<file path="src/rtl/slave_cmd_processor.sv">
// Three-word command frame collector and ALU behind the I2C slave receiver.
// The result and error code are held under a valid/ready handshake. Partial frames time out, and late words flag an overrun.
module slave_cmd_processor #(
  parameter int DATA_W      = 32,
  parameter int TIMEOUT_CYC = 1000000
) (
  input  logic              clk,
  input  logic              rst_n,
  input  logic              rx_done,
  input  logic [DATA_W-1:0] rx_data,
  output logic [DATA_W-1:0] result_lo,
  output logic [DATA_W-1:0] result_hi,
  output logic [31:0]       opcode_ascii,
  output logic [1:0]        err_code,
  output logic              result_valid,
  input  logic              result_ready,
  output logic [1:0]        word_cnt,
  output logic [2:0]        state_out
);

  typedef enum logic [2:0] {
    IDLE = 3'd0,
    OPA  = 3'd1,
    OPB  = 3'd2,
    EXEC = 3'd3,
    HOLD = 3'd4
  } state_t;

  localparam int CNT_W = $clog2(TIMEOUT_CYC);
  localparam logic [CNT_W-1:0] CNT_MAX = CNT_W'(TIMEOUT_CYC - 1);

  state_t              state, state_nxt;
  logic                s1, s2, s3;
  logic                rx_edge;
  logic                tmo_hit;
  logic [CNT_W-1:0]    tmo_cnt;
  logic [2:0]          opcode;
  logic [DATA_W-1:0]   op_a, op_b;

  logic [DATA_W:0]     sum, diff;
  logic [2*DATA_W-1:0] prod;
  logic [DATA_W-1:0]   alu_lo, alu_hi;
  logic [31:0]         alu_asc;
  logic [1:0]          alu_err;

  // rx_done comes from the slave clock domain; s3 turns a held level into one edge
  always_ff @(posedge clk or negedge rst_n) begin
    if (!rst_n) begin
      s1 <= 1'b0;
      s2 <= 1'b0;
      s3 <= 1'b0;
    end else begin
      s1 <= rx_done;
      s2 <= s1;
      s3 <= s2;
    end
  end

  assign rx_edge   = s2 & ~s3;
  assign tmo_hit   = ((state == OPA) || (state == OPB)) && !rx_edge && (tmo_cnt == CNT_MAX);
  assign state_out = state;

  always_ff @(posedge clk or negedge rst_n) begin
    if (!rst_n) state <= IDLE;
    else        state <= state_nxt;
  end

  always_comb begin
    state_nxt = state;
    case (state)
      IDLE:    if (rx_edge) state_nxt = OPA;
      OPA:     if (rx_edge) state_nxt = OPB;  else if (tmo_hit) state_nxt = IDLE;
      OPB:     if (rx_edge) state_nxt = EXEC; else if (tmo_hit) state_nxt = IDLE;
      EXEC:    state_nxt = HOLD;
      HOLD:    if (result_ready) state_nxt = IDLE;
      default: state_nxt = IDLE;
    endcase
  end

  assign sum  = {1'b0, op_a} + {1'b0, op_b};
  assign diff = {1'b0, op_a} - {1'b0, op_b};
  assign prod = {{DATA_W{1'b0}}, op_a} * {{DATA_W{1'b0}}, op_b};

  always_comb begin
    alu_lo  = '0;
    alu_hi  = '0;
    alu_asc = "ERR ";
    alu_err = 2'd0;
    case (opcode)
      3'd0: begin alu_lo = sum[DATA_W-1:0];  alu_hi = {{(DATA_W-1){1'b0}}, sum[DATA_W]};  alu_asc = "ADD "; end
      3'd1: begin alu_lo = diff[DATA_W-1:0]; alu_hi = {{(DATA_W-1){1'b0}}, diff[DATA_W]}; alu_asc = "SUB "; end
      3'd2: begin alu_lo = prod[DATA_W-1:0]; alu_hi = prod[2*DATA_W-1:DATA_W];            alu_asc = "MUL "; end
      3'd3: begin alu_lo = op_a & op_b; alu_asc = "AND "; end
      3'd4: begin alu_lo = op_a | op_b; alu_asc = "OR  "; end
      3'd5: begin alu_lo = op_a ^ op_b; alu_asc = "XOR "; end
      3'd6: begin alu_lo = op_a; alu_hi = op_b; alu_asc = "PASS"; end
      default: alu_err = 2'd1;
    endcase
  end

  always_ff @(posedge clk or negedge rst_n) begin
    if (!rst_n) begin
      tmo_cnt      <= '0;
      opcode       <= '0;
      op_a         <= '0;
      op_b         <= '0;
      result_lo    <= '0;
      result_hi    <= '0;
      opcode_ascii <= '0;
      err_code     <= 2'd0;
      result_valid <= 1'b0;
      word_cnt     <= 2'd0;
    end else begin
      case (state)
        IDLE: begin
          tmo_cnt <= '0;
          if (rx_edge) begin
            opcode   <= rx_data[2:0];
            err_code <= 2'd0;
            word_cnt <= 2'd1;
          end
        end
        OPA, OPB: begin
          if (rx_edge) begin
            tmo_cnt <= '0;
            if (state == OPA) begin
              op_a     <= rx_data;
              word_cnt <= 2'd2;
            end else begin
              op_b     <= rx_data;
            end
          end else if (tmo_hit) begin
            tmo_cnt  <= '0;
            err_code <= 2'd2;
            word_cnt <= 2'd0;
          end else begin
            tmo_cnt  <= tmo_cnt + 1'b1;
          end
        end
        EXEC: begin
          result_lo    <= alu_lo;
          result_hi    <= alu_hi;
          opcode_ascii <= alu_asc;
          err_code     <= rx_edge ? 2'd3 : alu_err;
          result_valid <= 1'b1;
          word_cnt     <= 2'd0;
        end
        HOLD: begin
          // A word arriving while a result is pending is dropped and reported
          if (rx_edge)      err_code     <= 2'd3;
          if (result_ready) result_valid <= 1'b0;
        end
        default: ;
      endcase
    end
  end

endmodule

</file>
<file path="config.mk">
export PLATFORM = asap7
export DESIGN_NAME = slave_cmd_processor
export DESIGN_NICKNAME = d
export VERILOG_FILES = /design/src/rtl/slave_cmd_processor.sv
export SDC_FILE = /design/constraint.sdc
export NUM_CORES = 2
export LEC_CHECK = 0
export ABC_AREA = 1
export BUFFER_PORTS_ARGS = -buffer_cell BUFx2_ASAP7_75t_R
export CAP_MARGIN = 20
export CORE_MARGIN = 1
export CORE_UTILIZATION = 35
export CORNER = BC
export DETAILED_ROUTE_END_ITERATION = 10
export GPL_TIMING_DRIVEN = 0
export SYNTH_ARGS = -nofsm -noshare
export SYNTH_HDL_FRONTEND = slang
export SYNTH_SLANG_ARGS = --single-unit
</file>
<file path="constraint.sdc">
# times in ps, capacitances in fF
create_clock -name clk -period 1360 [get_ports clk]
set_input_delay 204 -clock clk [delete_from_list [all_inputs] [get_ports clk]]
set_output_delay 204 -clock clk [all_outputs]
set_load 2 [all_outputs]
</file>
==> reports/summary.json <==
{
  "drcViolationCount": {"value": 0},
  "combined_area_of_the_multi_input_logic_cells": {"value": 496, "unit": "um2"},
  "crit_path_max_incr_delay": {"value": 72, "unit": "ps"},
  "die_boundary_width": {"value": 45.8, "unit": "um"},
  "antenna-diode-count": {"value": 0},
  "worst_pin_slew": {"value": 169, "unit": "ps"},
  "seq_area_frac_synth": {"value": 10.2, "unit": "%"},
  "ctsHoldBuffers": {"value": 0},
  "cpLargestDelayFamily": {"value": "compound AO/OA/AOI/OAI gates"},
  "num-nets-final": {"value": 7653},
  "async_reset_ff_share": {"value": 100, "unit": "%"},
  "critical_path_class": {"value": "flip-flop to flip-flop"},
  "fp.coreArea": {"value": 1900, "unit": "um2"},
  "port_buffers": {"value": 131},
  "clockRootBuffer": {"value": "BUFx16f_ASAP7_75t_R"},
  "cts.sink_count": {"value": 181},
  "run_status": {"value": "complete, no violations"},
  "cts_tree": {"value": "built"},
  "synth-seq-cells": {"value": 181},
  "critPathRequiredTime": {"value": 1403, "unit": "ps"},
  "yosysMostFrequentCell": {"value": "INVx1_ASAP7_75t_R"},
  "first_global_vias": {"value": 48479},
  "path_max_fanout": {"value": 10},
  "critPathLaunchType": {"value": "flip-flop"},
  "clock_tree.buffer_depth": {"value": 2},
  "fillCellCount": {"value": 9799},
  "antenna_violating_nets_post_route": {"value": 0},
  "ys_top_cells_by_count": {"value": "INVx1_ASAP7_75t_R (1883), NOR2x1_ASAP7_75t_R (1167), FAx1_ASAP7_75t_R (868)"},
  "register_area": {"value": 68.6, "unit": "um2"},
  "grt-ovfl-total": {"value": 0},
  "whs": {"value": 24.4, "unit": "ps"},
  "timing.final.crit_share": {"value": 64.6, "unit": "%"},
  "min-delay-path-class": {"value": "flip-flop to flip-flop"},
  "dr.first_iter.drc_count": {"value": 1272},
  "cts_resized": {"value": 0},
  "cts_setup_buffers": {"value": 0},
  "setup_viol": {"value": 0},
  "post-dp-hpwl": {"value": 19100, "unit": "um"},
  "drv.max_cap_violation_count": {"value": 0},
  "synthDistinctLibCells": {"value": 44},
  "timing.final.crit_period": {"value": 878, "unit": "ps"},
  "track_usage": {"value": 12.8, "unit": "%"},
  "row_count": {"value": 161},
  "grt_first_pass_wirelength": {"value": 31900, "unit": "um"},
  "cts.htree.levels": {"value": 4},
  "crit_slowest_cell": {"value": "FAx1_ASAP7_75t_R"},
  "netlist_area": {"value": 671, "unit": "um2"},
  "cts-buffers-inserted": {"value": 17},
  "detailroute.via_count": {"value": 54644},
  "synth_ff_type": {"value": "DFFASRHQNx1_ASAP7_75t_R"},
  "route.detailed.wl_per_inst": {"value": 3.15, "unit": "um"},
  "critPathArrivalTime": {"value": 922, "unit": "ps"},
  "hold_viol_final": {"value": 0},
  "initial_utilization": {"value": 35.3, "unit": "%"},
  "critical-path-top-cell-by-count": {"value": "NOR2x1_ASAP7_75t_R"},
  "achievable-frequency": {"value": 1140, "unit": "MHz"},
  "total_wirelength_of_the_detailed_routed_design": {"value": 22600, "unit": "um"},
  "synthCells": {"value": 6410},
  "slew-limit-headroom": {"value": 47.3, "unit": "%"},
  "route.detailed.vias_per_inst": {"value": 7.63},
  "drive_gt1_share": {"value": 18.2, "unit": "%"},
  "worst_clock_skew": {"value": 24.0, "unit": "ps"},
  "ios": {"value": 140},
  "grt_start_max_net_pins": {"value": 65},
  "finalWeightedCongestion": {"value": 0.667},
  "crit_buf_inv": {"value": 5},
  "post_syn_area_per_cell": {"value": 0.105, "unit": "um2"},
  "post-synth-top-area-cell": {"value": "FAx1_ASAP7_75t_R"},
  "die_h": {"value": 45.8, "unit": "um"},
  "synth_largest_type_area_fraction": {"value": 26.4, "unit": "%"},
  "setup_total_negative_slack": {"value": 0, "unit": "ps"},
  "worstSetupEndpointType": {"value": "flip-flop"},
  "r2r_setup_slack": {"value": 482, "unit": "ps"},
  "biggest_area_contributors_in_the_synthesized_netlist": {"value": "FAx1_ASAP7_75t_R (26%), NOR2x1_ASAP7_75t_R (15%), INVx1_ASAP7_75t_R (12%)"},
  "drt-pass1-iter-count": {"value": 5},
  "area_growth_syn_to_layout": {"value": 5.98, "unit": "%"},
  "synth_warnings": {"value": 1},
  "slew_violations": {"value": 0},
  "clk-insertion-delay-late": {"value": 73, "unit": "ps"},
  "cts.reportedPaths.clkPinSlew": {"value": 13, "unit": "ps"},
  "floorplan.die_area": {"value": 2100, "unit": "um2"},
  "rsz0062_at_grt": {"value": "false"}
}
flip-flops by register name, summed over array words and instances, names as in the netlist:
name	count
err_code	2
state_out	3
s2	1
s3	1
result_lo	32
opcode_ascii	19
tmo_cnt	20
op_b	32
s1	1
op_a	32
result_valid	1
opcode	3
word_cnt	2
result_hi	32
final timing paths:
path                                     start                            to  depth (start not counted)
max                        op_a[2]$_DFFE_PN0P_     result_hi[14]$_DFFE_PN0P_                         29
max in group asynchronous                rst_n          op_a[23]$_DFFE_PN0P_                          2
min in group asynchronous                rst_n  opcode_ascii[11]$_DFFE_PN0P_                          1
max reg2reg                op_a[2]$_DFFE_PN0P_     result_hi[14]$_DFFE_PN0P_                         29
min                               s1$_DFF_PN0_                  s2$_DFF_PN0_                          1
min reg2reg                       s1$_DFF_PN0_                  s2$_DFF_PN0_                          1
cell type report:
class                      instances  share of cell area, %
buffer                           320                   3.32
inverter                        1889                   11.6
tap                              403                   1.65
timing repair buffer             133                   1.44
clock inverter                    12                  0.330
clock buffer                      19                   1.07
multi-input combinational       4018                   69.7
sequential                       181                   9.65
tie                              189                   1.16
placed cells by master (no fill, tap or decap), drive strengths merged, types with 197 or more instances in the layout:
| cell type | synthesis | layout |
|---|---|---|
| BUF | 320 | 472 |
| FA | 868 | 868 |
| AND2 | 286 | 286 |
| NAND2 | 197 | 197 |
| NOR2 | 1171 | 1171 |
| AO21 | 415 | 415 |
| INV | 1889 | 1896 |
| XOR2 | 303 | 303 |
layer usage:
metal | up-vias | GRT usage, % | routed length [um]
M1 | 17219 | - | -
M2 | 31600 | 28.7 | 7020
M3 | 5290 | 25.4 | 10700
M4 | 505 | 5.80 | 3930
M5 | 30 | 3.00 | 853
M6 | 0 | 0.271 | 67
M7 | - | 0 | 0
per-stage QoR:
step	setup slack [ps]	cells	area, um2	util (%)
after floorplan	645	6597	679	-
after global placement	523	7131	701	36.8
after detailed placement	518	7133	701	36.9
after CTS	503	7164	711	37.4
after global routing	472	7164	711	37.4
final	482	7164	711	37.4
logic make-up after synthesis:
logic type / count (synthesis) / synth area share, %
buffers and inverters: 2209 / 15.8
adders and majority gates: 871 / 26.5
AOI/OAI and AO/OA: 909 / 14.3
DFF: 181 / 10.2
and+or+nand+nor: 1894 / 25.0
xor gates and xnor gates: 344 / 8.22
other: 2 / 0.0130
worst register-to-register path: cells and delay by family, from the launching register on:
family          cells  stage delay, ps
fa+ha+maj           3             155
compound gates     10             203
flops               1              48
xor+xnor            4             110
simple gates        7             174
buf+inv             5             161
Power is left out: the tool's default activity adds up to more than one toggle a clock period on the data nets, which glitch-free logic cannot reach.
